### src/rtl/i2s_tx_if.sv
// -----------------------------------------------------------------------------
// i2s_tx_if
// Stereo sample stream from the SPI-fed sample buffer into the I2S transmitter.
//   s_valid : source has a left/right pair on s_left/s_right
//   s_ready : transmitter FIFO can accept a pair this cycle
//   s_left  : left-channel sample, two's complement
//   s_right : right-channel sample, two's complement
// master = sample source, slave = i2s_tx.
// -----------------------------------------------------------------------------
interface i2s_tx_if #(
  parameter int DATA_WIDTH = 24
) ();
  logic                  s_valid;
  logic                  s_ready;
  logic [DATA_WIDTH-1:0] s_left;
  logic [DATA_WIDTH-1:0] s_right;

  modport master (output s_valid, output s_left, output s_right, input s_ready);
  modport slave  (input s_valid, input s_left, input s_right, output s_ready);
endinterface

### src/rtl/i2s_tx.sv
// -----------------------------------------------------------------------------
// i2s_tx
// Philips-format I2S master transmitter. Stereo pairs arrive on a valid/ready
// stream into a small frame FIFO; the block generates SCK (i2s_clk) and WS and
// shifts each channel out MSB-first, WS leading the channel MSB by one SCK.
//
// Ports
//   clk        : system clock
//   rst_n      : synchronous active-low reset (flushes the FIFO)
//   enable     : run request, sampled only at frame boundaries
//   s_if       : sample stream (slave side of i2s_tx_if)
//   fifo_level : frames currently stored
//   underrun   : one-clk pulse when a frame is due and the FIFO is empty
//   busy       : transmitter running
//   i2s_clk    : SCK, receiver samples on the rising edge
//   i2s_ws     : word select, 0 = left, 1 = right
//   i2s_sd     : serial data
// -----------------------------------------------------------------------------
module i2s_tx #(
  parameter int CLK_DIV    = 16,
  parameter int DATA_WIDTH = 24,
  parameter int SLOT_WIDTH = 32,
  parameter int FIFO_DEPTH = 8
) (
  input  logic                             clk,
  input  logic                             rst_n,
  input  logic                             enable,
  i2s_tx_if.slave                          s_if,
  output logic [$clog2(FIFO_DEPTH+1)-1:0]  fifo_level,
  output logic                             underrun,
  output logic                             busy,
  output logic                             i2s_clk,
  output logic                             i2s_ws,
  output logic                             i2s_sd
);

  localparam int FRAME_W  = 2 * SLOT_WIDTH;
  localparam int SAMPLE_W = 2 * DATA_WIDTH;
  localparam int PAD_W    = SLOT_WIDTH - DATA_WIDTH;
  localparam int BC_W     = $clog2(FRAME_W);
  localparam int DIV_W    = $clog2(CLK_DIV);
  localparam int PTR_W    = $clog2(FIFO_DEPTH);
  localparam int LEVEL_W  = $clog2(FIFO_DEPTH + 1);

  localparam logic [BC_W-1:0]    BC_LAST    = BC_W'(FRAME_W - 1);
  localparam logic [BC_W-1:0]    BC_START   = BC_W'(FRAME_W - 2);
  localparam logic [BC_W-1:0]    WS_LO      = BC_W'(SLOT_WIDTH - 1);
  localparam logic [DIV_W-1:0]   DIV_LAST   = DIV_W'(CLK_DIV - 1);
  localparam logic [LEVEL_W-1:0] LEVEL_FULL = LEVEL_W'(FIFO_DEPTH);

  typedef enum logic {IDLE, RUN} state_t;

  state_t               state_reg, state_next;
  logic [DIV_W-1:0]     div_reg, div_next;
  logic [BC_W-1:0]      bc_reg, bc_next;
  logic [BC_W-1:0]      bc_inc;
  logic                 sck_reg, sck_next;
  logic                 ws_reg, ws_next;
  logic                 sd_reg, sd_next;
  logic                 underrun_reg, underrun_next;
  logic                 stop_reg, stop_next;
  logic [FRAME_W-1:0]   shreg_reg, shreg_next;

  // Frame FIFO storage and pointers
  logic [SAMPLE_W-1:0]  mem [FIFO_DEPTH];
  logic [PTR_W-1:0]     wr_ptr_reg, rd_ptr_reg;
  logic [LEVEL_W-1:0]   level_reg;
  logic [SAMPLE_W-1:0]  rd_data;
  logic [FRAME_W-1:0]   load_frame;
  logic                 full, empty, push, pop;

  assign full    = (level_reg == LEVEL_FULL);
  assign empty   = (level_reg == '0);
  assign push    = s_if.s_valid && !full;
  assign rd_data = mem[rd_ptr_reg];

  // Frame image as it leaves the shifter: {left, pad, right, pad}, MSB first.
  // Shifting one bit per SCK then lines each bit up with its bit counter value.
  generate
    for (genvar gi = 0; gi < DATA_WIDTH; gi++) begin : g_data
      assign load_frame[FRAME_W-1-gi]    = rd_data[SAMPLE_W-1-gi];
      assign load_frame[SLOT_WIDTH-1-gi] = rd_data[DATA_WIDTH-1-gi];
    end
    for (genvar gi = 0; gi < PAD_W; gi++) begin : g_pad
      assign load_frame[SLOT_WIDTH+gi] = 1'b0;
      assign load_frame[gi]            = 1'b0;
    end
  endgenerate

  assign bc_inc = (bc_reg == BC_LAST) ? '0 : bc_reg + BC_W'(1);

  always_comb begin
    state_next    = state_reg;
    div_next      = div_reg;
    bc_next       = bc_reg;
    sck_next      = sck_reg;
    ws_next       = ws_reg;
    sd_next       = sd_reg;
    shreg_next    = shreg_reg;
    stop_next     = stop_reg;
    underrun_next = 1'b0;
    pop           = 1'b0;

    case (state_reg)
      IDLE: begin
        div_next  = '0;
        bc_next   = BC_START;
        sck_next  = 1'b0;
        ws_next   = 1'b1;
        sd_next   = 1'b0;
        stop_next = 1'b0;
        if (enable) begin
          state_next = RUN;
        end
      end

      RUN: begin
        if (stop_reg) begin
          // Last frame has shifted out its final bit: park the pins.
          state_next = IDLE;
          stop_next  = 1'b0;
          div_next   = '0;
          bc_next    = BC_START;
          sck_next   = 1'b0;
          ws_next    = 1'b1;
          sd_next    = 1'b0;
        end else if (div_reg == DIV_LAST) begin
          div_next = '0;
          sck_next = !sck_reg;
          if (sck_reg) begin
            // Falling SCK edge: advance one bit.
            bc_next = bc_inc;
            ws_next = (bc_inc >= WS_LO) && (bc_inc <= BC_START);
            if (bc_inc == BC_LAST) begin
              // Frame boundary: the only point where enable and the FIFO are looked at.
              sd_next = 1'b0;
              if (!enable) begin
                stop_next = 1'b1;
              end else if (!empty) begin
                pop        = 1'b1;
                shreg_next = load_frame;
              end else begin
                shreg_next    = '0;
                underrun_next = 1'b1;
              end
            end else begin
              sd_next    = shreg_reg[FRAME_W-1];
              shreg_next = {shreg_reg[FRAME_W-2:0], 1'b0};
            end
          end
        end else begin
          div_next = div_reg + DIV_W'(1);
        end
      end

      default: state_next = IDLE;
    endcase
  end

  always_ff @(posedge clk) begin
    if (!rst_n) begin
      state_reg    <= IDLE;
      div_reg      <= '0;
      bc_reg       <= BC_START;
      sck_reg      <= 1'b0;
      ws_reg       <= 1'b1;
      sd_reg       <= 1'b0;
      shreg_reg    <= '0;
      underrun_reg <= 1'b0;
      stop_reg     <= 1'b0;
      wr_ptr_reg   <= '0;
      rd_ptr_reg   <= '0;
      level_reg    <= '0;
    end else begin
      state_reg    <= state_next;
      div_reg      <= div_next;
      bc_reg       <= bc_next;
      sck_reg      <= sck_next;
      ws_reg       <= ws_next;
      sd_reg       <= sd_next;
      shreg_reg    <= shreg_next;
      underrun_reg <= underrun_next;
      stop_reg     <= stop_next;
      if (push) begin
        wr_ptr_reg <= wr_ptr_reg + PTR_W'(1);
      end
      if (pop) begin
        rd_ptr_reg <= rd_ptr_reg + PTR_W'(1);
      end
      level_reg <= level_reg + LEVEL_W'(push) - LEVEL_W'(pop);
    end
  end

  // Storage is not reset; the pointers define what is valid.
  always_ff @(posedge clk) begin
    if (push) begin
      mem[wr_ptr_reg] <= {s_if.s_left, s_if.s_right};
    end
  end

  assign s_if.s_ready = !full;
  assign fifo_level   = level_reg;
  assign underrun     = underrun_reg;
  assign busy         = (state_reg == RUN);
  assign i2s_clk      = sck_reg;
  assign i2s_ws       = ws_reg;
  assign i2s_sd       = sd_reg;

endmodule

### src/flat_wrapper.sv
// flat-port wrapper written by rule: the top's interface ports become plain ports
module i2s_tx_flat 
#(
  parameter int CLK_DIV    = 16,
  parameter int DATA_WIDTH = 24,
  parameter int SLOT_WIDTH = 32,
  parameter int FIFO_DEPTH = 8
)
  (clk, rst_n, enable, fifo_level, underrun, busy, i2s_clk, i2s_ws, i2s_sd, s_if_s_valid, s_if_s_left, s_if_s_right, s_if_s_ready);
  i2s_tx_if #(.DATA_WIDTH(DATA_WIDTH)) s_if_i ();
  input  logic clk;
  input  logic rst_n;
  input  logic enable;
  output logic [$clog2(FIFO_DEPTH+1)-1:0] fifo_level;
  output logic underrun;
  output logic busy;
  output logic i2s_clk;
  output logic i2s_ws;
  output logic i2s_sd;
  input wire logic [$bits(s_if_i.s_valid)-1:0] s_if_s_valid;
  input wire logic [$bits(s_if_i.s_left)-1:0] s_if_s_left;
  input wire logic [$bits(s_if_i.s_right)-1:0] s_if_s_right;
  output wire logic [$bits(s_if_i.s_ready)-1:0] s_if_s_ready;
  assign s_if_i.s_valid = s_if_s_valid;
  assign s_if_i.s_left = s_if_s_left;
  assign s_if_i.s_right = s_if_s_right;
  assign s_if_s_ready = s_if_i.s_ready;
  i2s_tx #(.CLK_DIV(CLK_DIV), .DATA_WIDTH(DATA_WIDTH), .SLOT_WIDTH(SLOT_WIDTH), .FIFO_DEPTH(FIFO_DEPTH)) u_core (.clk(clk), .rst_n(rst_n), .enable(enable), .s_if(s_if_i), .fifo_level(fifo_level), .underrun(underrun), .busy(busy), .i2s_clk(i2s_clk), .i2s_ws(i2s_ws), .i2s_sd(i2s_sd));
endmodule
### config.mk
export PLATFORM = asap7
export DESIGN_NAME = i2s_tx_flat
export DESIGN_NICKNAME = d
export VERILOG_FILES = /design/src/rtl/i2s_tx_if.sv /design/src/rtl/i2s_tx.sv /design/src/flat_wrapper.sv
export SDC_FILE = /design/constraint.sdc
export NUM_CORES = 1
export LEC_CHECK = 0
export ABC_AREA = 1
export BUFFER_PORTS_ARGS = -buffer_cell BUFx2_ASAP7_75t_R
export CAP_MARGIN = 20
export CORE_MARGIN = 1
export CORE_UTILIZATION = 48
export CORNER = TC
export DETAILED_ROUTE_END_ITERATION = 6
export PLACE_DENSITY = 0.78
export SETUP_SLACK_MARGIN = 2.0
export SYNTH_ARGS = -nofsm -noshare
export SYNTH_HDL_FRONTEND = slang
export SYNTH_SLANG_ARGS = --single-unit
### constraint.sdc
# times in ps, capacitances in fF
create_clock -name clk -period 305 [get_ports clk]
set_clock_uncertainty 15 [all_clocks]
set_input_delay 30.5 -clock clk [delete_from_list [all_inputs] [get_ports clk]]
set_output_delay 30.5 -clock clk [all_outputs]
set_load 0.5 [all_outputs]
# Word-level counts from Yosys, hierarchy flattened
# Memories as Yosys holds them, arrays and structs flattened. A register that Yosys moved wholly into a read port is not among the register bits.
# Cells that the tools add are included.
# totals
mem_count	1
regBits	90
out_inout_bits	10
ram_bits	384
# classes
reduce_logical	8
order_cmp	2
bitwise	7
n_addsub	6
eq_ne	7
mux	44
# mem_list
memory	words	width	read_ports	rd_ports_with_merged_regs	wr	line	text
u_core.mem	8	48	1	1	1	i2s_tx.sv:65	logic [SAMPLE_W-1:0] mem [FIFO_DEPTH];
# ops
cell	count
64-bit two-way mux	3
1-bit two-way mux	26
6-bit two-way mux	4
6-bit == test (second input constant)	2
6-bit case mux with 2 select lines	1
1-bit case mux with 2 select lines	5
4-bit == test (second input constant)	2
4-bit two-way mux	2
4-bit case mux with 2 select lines	1
1-bit inverter	7
7-bit OR reduction	1
3-bit by 1-bit adder with 3-bit output (second input constant)	2
6-bit by 1-bit adder with 6-bit output (second input constant)	1
6-bit by 5-bit >= comparator with 1-bit output (second input constant)	1
6-bit less-or-equal comparator (second input constant)	1
3-bit two-way mux	2
3-bit != test (second input constant)	2
5-bit AND reduction	1
4-bit by 1-bit adder with 4-bit output	1
4-bit by 1-bit adder with 4-bit output (second input constant)	1
4-bit logical NOT	1
4-bit by 1-bit subtractor with 4-bit output	1
1-bit logical AND	2
1-bit logical NOT	2
other kinds (2)	2

# Longest topological paths before layout
# Gate-level depths: netlist of the first run.
# depth
depth_word	10
ltp_mapped	10
ltp_nobuf	10

# Worst setup path before layout of the first run
# OpenSTA, ideal clock, no wires.
# synth_timing
path_kind	reg2reg
start	register u_core.div_reg[0]
end	register u_core.level_reg[2] (netlist: u_core.fifo_level[2])
path_buffers	0
setup_ps	18.2
path_stages_with_launch	10
setup_slack_ps	-29.8
period_less_slack_ps	334.8
t_arrival_ps	301.6
cell_sequence	DFFHQNx1 -> NOR2x1 -> NAND2x1 -> NOR2x1 -> NAND2x1 -> OAI21x1 -> AO21x1 -> FAx1 -> AND3x1 -> OA21x2
# synth_between
elab_chain_len	5
# synth_lines
element	line	text
start: declaration	i2s_tx.sv:54	logic [DIV_W-1:0] div_reg, div_next;
start signal: assignment	i2s_tx.sv:176	div_reg <= div_next;
4-bit == test	i2s_tx.sv:127	end else if (div_reg == DIV_LAST) begin
1-bit two-way mux	i2s_tx.sv:127	
1-bit two-way mux	i2s_tx.sv:118	if (stop_reg) begin
1-bit two-way mux	i2s_tx.sv:104	case (state_reg)
4-bit by 1-bit subtractor with 4-bit output	i2s_tx.sv:190	level_reg <= level_reg + LEVEL_W'(push) - LEVEL_W'(pop);
end signal: assignment	i2s_tx.sv:190	
end: declaration	i2s_tx.sv:67	logic [LEVEL_W-1:0] level_reg;
# No other way between the ends.
# A chain may end at the register's enable or synchronous reset.

# Worst setup path in the final report of the first run
# layout_timing
start	register u_core.bc_reg[4]
end	register u_core.shreg_reg[30]
# layout_between
elab_chain_len	5
# layout_lines
element	line	text
start: declaration	i2s_tx.sv:55	logic [BC_W-1:0] bc_reg, bc_next;
start signal: assignment	i2s_tx.sv:177	bc_reg <= bc_next;
6-bit by 1-bit adder with 6-bit output / 6-bit == test (equally long branches)	i2s_tx.sv:90	assign bc_inc = (bc_reg == BC_LAST) ? '0 : bc_reg + BC_W'(1);
6-bit two-way mux *	i2s_tx.sv:90	
6-bit == test *	i2s_tx.sv:134	if (bc_inc == BC_LAST) begin
2-bit != test (no source line)	n/a	
5-bit AND reduction (no source line)	n/a	
end signal: assignment	i2s_tx.sv:181	shreg_reg <= shreg_next;
end: declaration	i2s_tx.sv:62	logic [FRAME_W-1:0] shreg_reg, shreg_next;
# Every way passes the cells marked *; elsewhere a longest branch is shown, timed or not.

==> results of run 1 <==
==> kinds of logic after synthesis <==
group,Yosys count
flops,469
fa+ha+maj,1
xor+xnor,4
compound gates,861
simple gates,706
buf+inv,226
==> repair_timing <==
item	in CTS	in global routing
hold endpoints to repair	414	3
setup buffers	10	23
hold buffers	183	2
setup endpoints to repair	411	437
pin swaps	15	9
gates cloned	4	55
resized for setup	62	442
==> placed cells by master, fill, tap and decap left out, types with 7 or more instances in the layout <==
cell type,netlist,layout
NOR2x1,415,179
AO21x1,305,304
NAND2x2,5,7
BUFx6f,68,44
NAND3x2,1,11
BUFx2,97,247
AND3x4,1,9
BUFx16f,0,27
BUFx24,0,7
AND3x1,17,9
INVx1,32,26
BUFx4f,4,27
NAND3x1,50,40
NOR2x2,3,239
AO32x1,9,9
BUFx12f,11,85
AOI21x1,243,243
BUFx3,11,55
OA21x2,55,55
NAND2x1,201,199
DFFHQNx1,469,466
AO21x2,144,145
AO221x1,98,98
==> per-stage QoR <==
stage / hold WS, ps / std cells / instance area (um^2)
2_1_floorplan: 23.7 / 2267 / 319
3_3_place_gp: 48.2 / 2501 / 325
3_5_place_dp: 48.4 / 2501 / 325
4_1_cts: 0.107 / 2746 / 356
5_1_grt: -0.0856 / 2825 / 390
6_report: 2.84 / 2825 / 390
==> cell type report <==
cell class              count  area share, %
multi-input cells        1572           44.8
well taps                 238           1.78
clock inverters            11          0.538
inverters                  35          0.452
repair buffers            463           14.7
flip-flops and latches    469           35.0
clock buffers              37           2.65
==> worst paths after layout <==
path | from | to | slack [ps] | cells after the start
worst max-delay path | u_core.bc_reg[4] | u_core.shreg_reg[30] | -31 | 7
worst min-delay path | s_if_s_right[9] | u_core.mem[2][9] | 3 | 5
worst max register to register | u_core.bc_reg[4] | u_core.shreg_reg[30] | -31 | 7
worst min register to register | u_core.shreg_reg[38] | u_core.shreg_reg[39] | 42 | 2
==> layer usage <==
layer	vias up	GRT usage (%)	wire, um
M7	-	0	0
M6	0	0	0
M5	0	1.09	147
M4	129	1.32	798
M3	1442	21.9	3870
M2	12456	22.9	2560
M1	8332	-	-
==> power groups by stage <==
stage                     Combinational [mW]  Sequential [mW]  Clock [mW]
final                                   1.16             2.82        1.41
after global routing                    1.21             2.84        1.46
after CTS                               1.00             2.74        1.40
after detailed placement               0.931             2.80           0
after global placement                 0.917             2.80           0
after floorplan                        0.828             2.78           0
==> worst max-delay path, stage by stage (launching register included) <==
cell	delay (ps)
DFFHQNx1	60
NOR2x1	26
NAND3x2	27
BUFx6f	24
NOR2x2	9
BUFx8	33
OA21x2	57
AOI21x1	13
==> results_dict.tcl, run 1 <==
set metrics [dict create \
    synth_area_um2 318 \
    grt_start_max_net_pins 59 \
    post_route_cells_drive_above_1_share_pct 38.7 \
    final_antenna_net_count 0 \
    violations "setup timing" \
    post-layout-total-power_mw 5.38 \
    area_growth_pct 22.7 \
    floorplan.initialDensity_pct 48.3 \
    vias 22359 \
    pwr-share-clk_pct 26.2 \
    final.setup.worst_slack_ps -31.4 \
    total_leakage_power_nw 405 \
    share_of_synthesized_cell_area_in_and_or_nand_and_nor_gates_pct 20.8 \
    maxSlewHeadroom_pct 43.8 \
    path_class "flip-flop to flip-flop" \
    synth.yosys.warnings 1 \
    synth-compound-area-share_pct 28.7 \
    cts_buffers 26 \
    holdCritPathClass "input pin to flip-flop" \
    start_kind "flip-flop" \
    htree_num_levels 1 \
    worst_slew_pin_slew_ps 180 \
    clk_pin_slew_ps 19 \
    synth-seq-area-share_pct 43.0 \
    power_per_cell_area_mw_per_mm2 13800 \
    main_combinational_cell_family_by_area_after_synthesis "compound AO/OA/AOI/OAI gates" \
    clock_tree.buffer_depth 3 \
    multi_input_area_um2 175 \
    ys_async_sr_fraction_pct 0 \
    synthTopCellsByArea "DFFHQNx1 (43%), NOR2x1 (11%), AOI21x1 (8.9%)" \
    tritoncts "built" \
    finalWorstPathRequiredPeriod_ps 336 \
    core.rowCount 95 \
    placeableCoreArea_um2 659 \
    ys_seq_elements 469 \
    die_width_um 27.8 \
    gr-usage-all-layers_pct 9.80 \
    num-nets-final 2620 \
    postRouteWirelength_um 7370 \
    synth_cell_types 32 \
    detailedRoute.firstIterationViolations 536 \
    reg_power_share_pct 52.3 \
    route.detailed.wl_per_inst_um 2.61 \
    viasPerCell 7.91 \
    crit_arrival_ps 407 \
    cts.sinks 469 \
    globalRoute.totalOverflow 0 \
    placement.setup.worst_slack_ps -11.0 \
    drv.max_cap_violation_count 0 \
    insertion_delay_ps 101 \
    finalSetupViolCount 349 \
    layout.filler_cells 2723 \
    gp_congestion 0.557 \
    regArea_um2 137 \
    netlist_top_cells_count "DFFHQNx1 (469), NOR2x1 (415), AO21x1 (305), AOI21x1 (243), NAND2x1 (201)" \
    remaining_drc_errors 0 \
    final_min_period_over_clock_period_pct 110 \
    portBuffers 61 \
    boundaryPins 62 \
    dominantRegCellSynth "DFFHQNx1" \
    largest_reg_flops 384 \
    ir_worst_vdd_v 0.00572 \
    rsz_0062_raised_after_global_routing "true" \
    report.final.hold_viol_count 0 \
    synth_largest_area_cell "DFFHQNx1" \
    post-synth-top-count-cell "DFFHQNx1" \
    comb_power_share_pct 21.5 \
    internal_power_mw 3.87 \
    floorplan.die_area_um2 770 \
    antenna_cells_inserted 0 \
    mappedNetlistNets 2320 \
    grt_first_pass_wirelength_um 10100 \
    psw_mw 1.51 \
    post_synthesis_share_of_cell_area_spent_on_xor_and_xnor_gates_pct 0.202 \
    hpwlAfterDp_um 3910 \
    ctsRootBufferMaster "BUFx8" \
    crit_path_max_fo 52 \
    maxSlewViolCount 0 \
    grt_pass1_vias 20017 \
    post-route-util_pct 59.2 \
    die_h_um 27.8 \
    drtPass1Iterations 5 \
    outcome "finished, violations left" \
    syn-instance-count 2267 \
    synth_fa_ha_area_share_pct 0.0641 \
    crit_required_ps 376 \
    synth.avg_cell_area_um2 0.140 \
    area_share_of_the_largest_cell_type_after_synthesis_pct 43.0 \
    power.switching_fraction_pct 28.1 \
    totalNegativeSetupSlack_ps -3028 \
    critical_path.endpoint_type "flip-flop" \
    fmaxAchievable_mhz 2970 \
]
Power figures use the tool's default switching activity.
==> run 2: changes to the inputs <==
Settings changed: PLACE_DENSITY 0.78 to not set, PLACE_DENSITY_LB_ADDON set to 0.25.
==> run 2 against run 1 <==
  * Routed wire length fell by 2.2%
  * Total power shrank 4.5%
  * Via count is 2.7% lower
  * Clock-buffer cell count rose by 3
  * Final area shrank 4.0%
  * Hold slack lost 0.51 ps
  * Non-clock buffer count up 12
  * The run still ends with setup timing unresolved
  * Maximum frequency grew 6.1%
  * Largest cell class unchanged
  * Highest routed layer unchanged
  * Final cell count up 0.39%
==> results_dict.tcl, run 2 (same netlist as run 1, synthesis figures left out) <==
set metrics [dict create \
    portBuffers 61 \
    grt_start_max_net_pins 59 \
    pwr-share-clk_pct 25.3 \
    multi_input_area_um2 165 \
    hpwlAfterDp_um 3960 \
    start_kind "flip-flop" \
    maxSlewHeadroom_pct 59.7 \
    cp_slowest_cell "DFFHQNx2" \
    mostFrequentLayoutCells "DFFHQNx1 (465), NOR2x1 (347), AO21x1 (304)" \
    boundaryPins 62 \
    finalSetupViolCount 232 \
    violations "setup timing" \
    drtPass1Iterations 5 \
    worst_r2r_startpoint "u_core.fifo_level[0]" \
    outcome "finished, violations left" \
    power_per_cell_area_mw_per_mm2 13700 \
    final_common_cell "DFFHQNx1" \
    area_growth_pct 17.7 \
    drv.max_cap_violation_count 0 \
    post_route_cells_drive_above_1_share_pct 32.6 \
    grt_first_pass_wirelength_um 10200 \
    rr_worst_depth 9 \
    holdCritPathClass "input pin to flip-flop" \
    gr-usage-all-layers_pct 10.1 \
    crit_required_ps 382 \
    report.final.hold_viol_count 0 \
    hold_path_depth 5 \
    core.rowCount 95 \
    post-layout-total-power_mw 5.14 \
    timing.critical_path.max_delay_family "simple AND/OR/NAND/NOR gates" \
    regArea_um2 137 \
    insertion_delay_ps 99 \
    placement.setup.worst_slack_ps -20.1 \
    worst_slew_pin_slew_ps 129 \
    postRouteWirelength_um 7210 \
    clock_tree.buffer_depth 3 \
    grt_pass1_vias 19477 \
    reg_power_share_pct 53.7 \
    final_antenna_net_count 0 \
    final.setup.worst_slack_ps -12.1 \
    die_width_um 27.8 \
    total_leakage_power_nw 378 \
    die_h_um 27.8 \
    power.switching_fraction_pct 27.4 \
    floorplan.die_area_um2 770 \
    rsz_0062_raised_after_global_routing "true" \
    worstHoldStart "s_if_s_right[15]" \
    comb_power_share_pct 21.0 \
    totalNegativeSetupSlack_ps -1018 \
    psw_mw 1.41 \
    ir_worst_vdd_v 0.00553 \
    clk_pin_slew_ps 23 \
    viasPerCell 7.67 \
    route.detailed.wl_per_inst_um 2.54 \
    antenna_cells_inserted 0 \
    layout.filler_cells 3120 \
    final_min_period_over_clock_period_pct 104 \
    critical_path.n_buffers_inverters 2 \
    largest_reg_flops 384 \
    maxSlewViolCount 0 \
    crit_path_max_fo 31 \
    timing.reg2reg.setup_slack_ps -12 \
    gp_congestion 0.553 \
    path_class "flip-flop to flip-flop" \
    fmaxAchievable_mhz 3150 \
    placeableCoreArea_um2 659 \
    cts.sinks 469 \
    crit_arrival_ps 394 \
    worst_hold_slack_ps 2.33 \
    setup.worst_path.start "u_core.fifo_level[0]" \
    htree_num_levels 1 \
    floorplan.initialDensity_pct 48.3 \
    finalWorstPathRequiredPeriod_ps 317 \
    ctsRootBufferMaster "BUFx8" \
    detailedRoute.firstIterationViolations 501 \
    cp_cell_sequence "INVx5 -> NOR2x2 -> NAND2x2 -> NAND2x2 -> NOR2x2 -> AND3x4 -> BUFx10 -> NOR2x1 -> AO21x2" \
    cts_buffers 26 \
    post-route-util_pct 56.8 \
    tritoncts "built" \
    internal_power_mw 3.73 \
    critical_path.endpoint_type "flip-flop" \
    max_stage_delay_on_crit_path_ps 73 \
    remaining_drc_errors 0 \
    vias 21755 \
    cell_depth_of_the_worst_setup_path 9 \
    num-nets-final 2632 \
    globalRoute.totalOverflow 0 \
]
[run 2: cell types whose count changed in the layout (fill, tap and decap cells not counted), sizes merged]
| cell | before | now |
|---|---|---|
| INV | 41 | 42 |
| CKINVDC | 5 | 0 |
| BUF | 500 | 515 |
[run 2: metal layers]
| metal | part of all wire [%] | vias to the layer above | GRT usage, % | routed length (um) |
|---|---|---|---|---|
| M1 | - | 8355 | - | - |
| M2 | 40 | 12175 | 24.5 | 2860 |
| M3 | 50 | 1116 | 21.5 | 3620 |
| M4 | 8.4 | 109 | 1.34 | 606 |
| M5 | 1.7 | 0 | 1.26 | 123 |
| M6 | 0 | 0 | 0 | 0 |
| M7 | 0 | - | 0 | 0 |
[run 2: repair_timing]
item                                   CTS  global route
setup buffers                            9            31
pin swaps                               15            36
gates resized for setup                 82           142
hold buffers                           190             0
endpoints found under the hold margin  412             0
gates cloned                             8            36
setup endpoints to repair              397           436
[run 2: power by group through the flow]
stage | clock network [mW] | registers (mW) | logic, mW
CTS | 1.31 | 2.75 | 0.997
global placement | 0 | 2.80 | 0.909
finish | 1.30 | 2.76 | 1.08
global route | 1.36 | 2.78 | 1.13
floorplan | 0 | 2.78 | 0.828
detailed placement | 0 | 2.80 | 0.921
[run 2: worst min-delay path, stage by stage]
cell,delay (ps)
BUFx2,15
BUFx2,17
BUFx2,19
BUFx2,26
AO21x1,25
[run 2: final timing paths]
kind / endpoint
min reg2reg: u_core.shreg_reg[41]
max: u_core.mem[1][43]
min: u_core.mem[2][15]
max reg2reg: u_core.mem[1][43]
[run 2: final cells by class]
class | instances | share of cell area [%]
clock buffer | 40 | 2.58
tap | 238 | 1.85
clock inverter | 7 | 0.163
timing repair buffer | 475 | 14.3
multi-input combinational | 1572 | 44.1
inverter | 35 | 0.475
sequential | 469 | 36.5
[run 2: through the flow]
stage	instance area, um^2	std cells
after floorplan	319	2267
after global placement	327	2517
after detailed placement	327	2517
after CTS	359	2771
after global routing	375	2836
final	375	2836
==> run 3: changes to the inputs <==
Settings changed: CAP_MARGIN 20 to not set, RECOVER_POWER set to 25, SETUP_SLACK_MARGIN 2.0 to not set.
==> run 3 against run 2 <==
  * The run still ends with setup timing unresolved
  * Critical path depth rose by 1
  * Non-clock buffer count shrank 8
  * Total power increased by 2.8%
  * Routed wire length rose by 0.26%
  * Maximum frequency decreased by 1.9%
  * Via count about the same
  * Final area increased by 2.9%
  * Register-to-register slack worse by 6 ps
  * Setup slack worse by 6.1 ps
  * Critical path type unchanged
  * Largest cell class unchanged
  * Highest routed layer unchanged
==> results_dict.tcl, run 3 (same netlist as run 1, synthesis figures left out) <==
set metrics [dict create \
    outcome "finished, violations left" \
    violations "setup timing" \
    crit_path_max_fo 7 \
    gp_congestion 0.543 \
    total_leakage_power_nw 401 \
    max_used_layer "M5" \
    rsz_0062_raised_after_global_routing "true" \
    fmaxAchievable_mhz 3090 \
    finalSetupViolCount 306 \
    vias 21738 \
    post_route_cells_drive_above_1_share_pct 36.9 \
    hpwlAfterDp_um 3900 \
    critical_path.n_buffers_inverters 3 \
    drv.max_cap_violation_count 0 \
    crit_required_ps 378 \
    clock_tree.buffer_depth 3 \
    detailedRoute.firstIterationViolations 507 \
    cts.sinks 469 \
    gr-usage-all-layers_pct 10.4 \
    tritoncts "built" \
    clk_pin_slew_ps 19 \
    finalWorstPathRequiredPeriod_ps 323 \
    maxSlewHeadroom_pct 45.8 \
    max_stage_delay_on_crit_path_ps 74 \
    maxSlewViolCount 0 \
    placement.setup.worst_slack_ps -15.8 \
    critical_path.endpoint_type "flip-flop" \
    mostFrequentLayoutCells "DFFHQNx1 (465), AO21x1 (304), BUFx2 (266)" \
    postRouteWirelength_um 7230 \
    power_per_cell_area_mw_per_mm2 13700 \
    report.final.hold_viol_count 0 \
    final_min_period_over_clock_period_pct 106 \
    portBuffers 61 \
    floorplan.die_area_um2 770 \
    crit_arrival_ps 396 \
    final_common_cell "DFFHQNx1" \
    num-nets-final 2625 \
    largest_reg_flops 384 \
    post-layout-total-power_mw 5.29 \
    cts_buffers 27 \
    m3_length_um 3730 \
    htree_num_levels 1 \
    post-route-util_pct 58.5 \
    worst_slew_pin_slew_ps 173 \
    antenna_cells_inserted 0 \
    boundaryPins 62 \
    timing.critical_path.max_delay_family "simple AND/OR/NAND/NOR gates" \
    route.detailed.wl_per_inst_um 2.56 \
    core.rowCount 95 \
    remaining_drc_errors 0 \
    timing.reg2reg.setup_slack_ps -18 \
    die_width_um 27.8 \
    placeableCoreArea_um2 659 \
    globalRoute.totalOverflow 0 \
    floorplan.initialDensity_pct 48.3 \
    area_growth_pct 21.1 \
    grt_first_pass_wirelength_um 10400 \
    die_h_um 27.8 \
    final.setup.worst_slack_ps -18.2 \
    cp_slowest_cell "DFFHQNx2" \
    path_class "flip-flop to flip-flop" \
    viasPerCell 7.69 \
    ir_worst_vdd_v 0.00601 \
    insertion_delay_ps 102 \
    start_kind "flip-flop" \
    layout.filler_cells 3065 \
    ctsRootBufferMaster "BUFx8" \
    cp_cell_sequence "INVx5 -> NOR2x2 -> NAND2x2 -> NAND2x2 -> NOR2x2 -> AND3x4 -> BUFx12f -> BUFx12f -> NOR2x1 -> AO21x1" \
    route.m4.wl_um 578 \
    final_antenna_net_count 0 \
    grt_start_max_net_pins 73 \
    holdCritPathClass "input pin to flip-flop" \
    drtPass1Iterations 4 \
    grt_pass1_vias 19740 \
    wirelength_m2_um 2800 \
]
run 3: cell count changes in the layout (fill, tap and decap cells not counted), moves of 3 or more:
cell / delta
INVx3: -3
NAND3x1: +8
NOR2x1: -129
NOR2x2: +129
BUFx4f: +12
BUFx3: -24
BUFx6f: -33
BUFx2: +12
BUFx24: +7
BUFx4: -7
NAND3x2: -8
BUFx12f: +28
run 3: area by class of cell:
type | instances | area (um^2) | area share [%]
Inverter | 35 | 1.74 | 0.450
Timing Repair Buffer | 467 | 56.9 | 14.8
Multi-Input combinational cell | 1572 | 172 | 44.6
Clock buffer | 42 | 10.9 | 2.84
Tap cell | 238 | 6.94 | 1.80
Clock inverter | 4 | 0.365 | 0.0946
Sequential cell | 469 | 137 | 35.5
run 3: through the flow:
| stage | instances | cell area, um^2 | hold WS [ps] | TNS (ps) |
|---|---|---|---|---|
| final | 2827 | 385 | 4.35 | -2089 |
| after global routing | 2827 | 385 | 0.699 | -4427 |
| after CTS | 2779 | 362 | 0.111 | -528 |
| after detailed placement | 2509 | 327 | 48.1 | -2638 |
| after global placement | 2509 | 327 | 48.1 | -2173 |
| after floorplan | 2267 | 319 | 23.7 | -31.2 |
run 3: final timing paths:
| kind | from | endpoint | cells past startpoint |
|---|---|---|---|
| worst max register to register | u_core.fifo_level[0] | u_core.mem[1][21] | 10 |
| worst max-delay path | u_core.fifo_level[0] | u_core.mem[1][21] | 10 |
| worst min register to register | u_core.rd_ptr_reg[1] | flip-flop | 1 |
| worst min-delay path | s_if_s_left[20] | u_core.mem[2][44] | 5 |
run 3: timing repair:
action,4_1_cts,5_1_grt
gates resized for setup,109,306
setup buffers,9,14
endpoints found under the setup margin,393,395
endpoints found under the hold margin,414,0
hold buffers,197,0
pin swaps,10,3
cloned,18,34
run 3: tightest hold or removal path, cell delays in order:
cell and delay (ps):
BUFx2 15, BUFx2 17, BUFx2 19, BUFx2 27
AO21x1 25
run 3: routing by layer:
metal  global-route usage, %  up-vias
M5                      1.21        0
M3                      23.2     1043
M4                      1.25      108
M7                         0        -
M6                         0        0
M2                      24.2    12241
M1                         -     8346
run 3: power breakdown:
group | leakage [nW] | internal (mW) | switching, mW
sequential | 104 | 2.44 | 0.358
clock | 17.3 | 0.756 | 0.645
combinational | 280 | 0.664 | 0.429
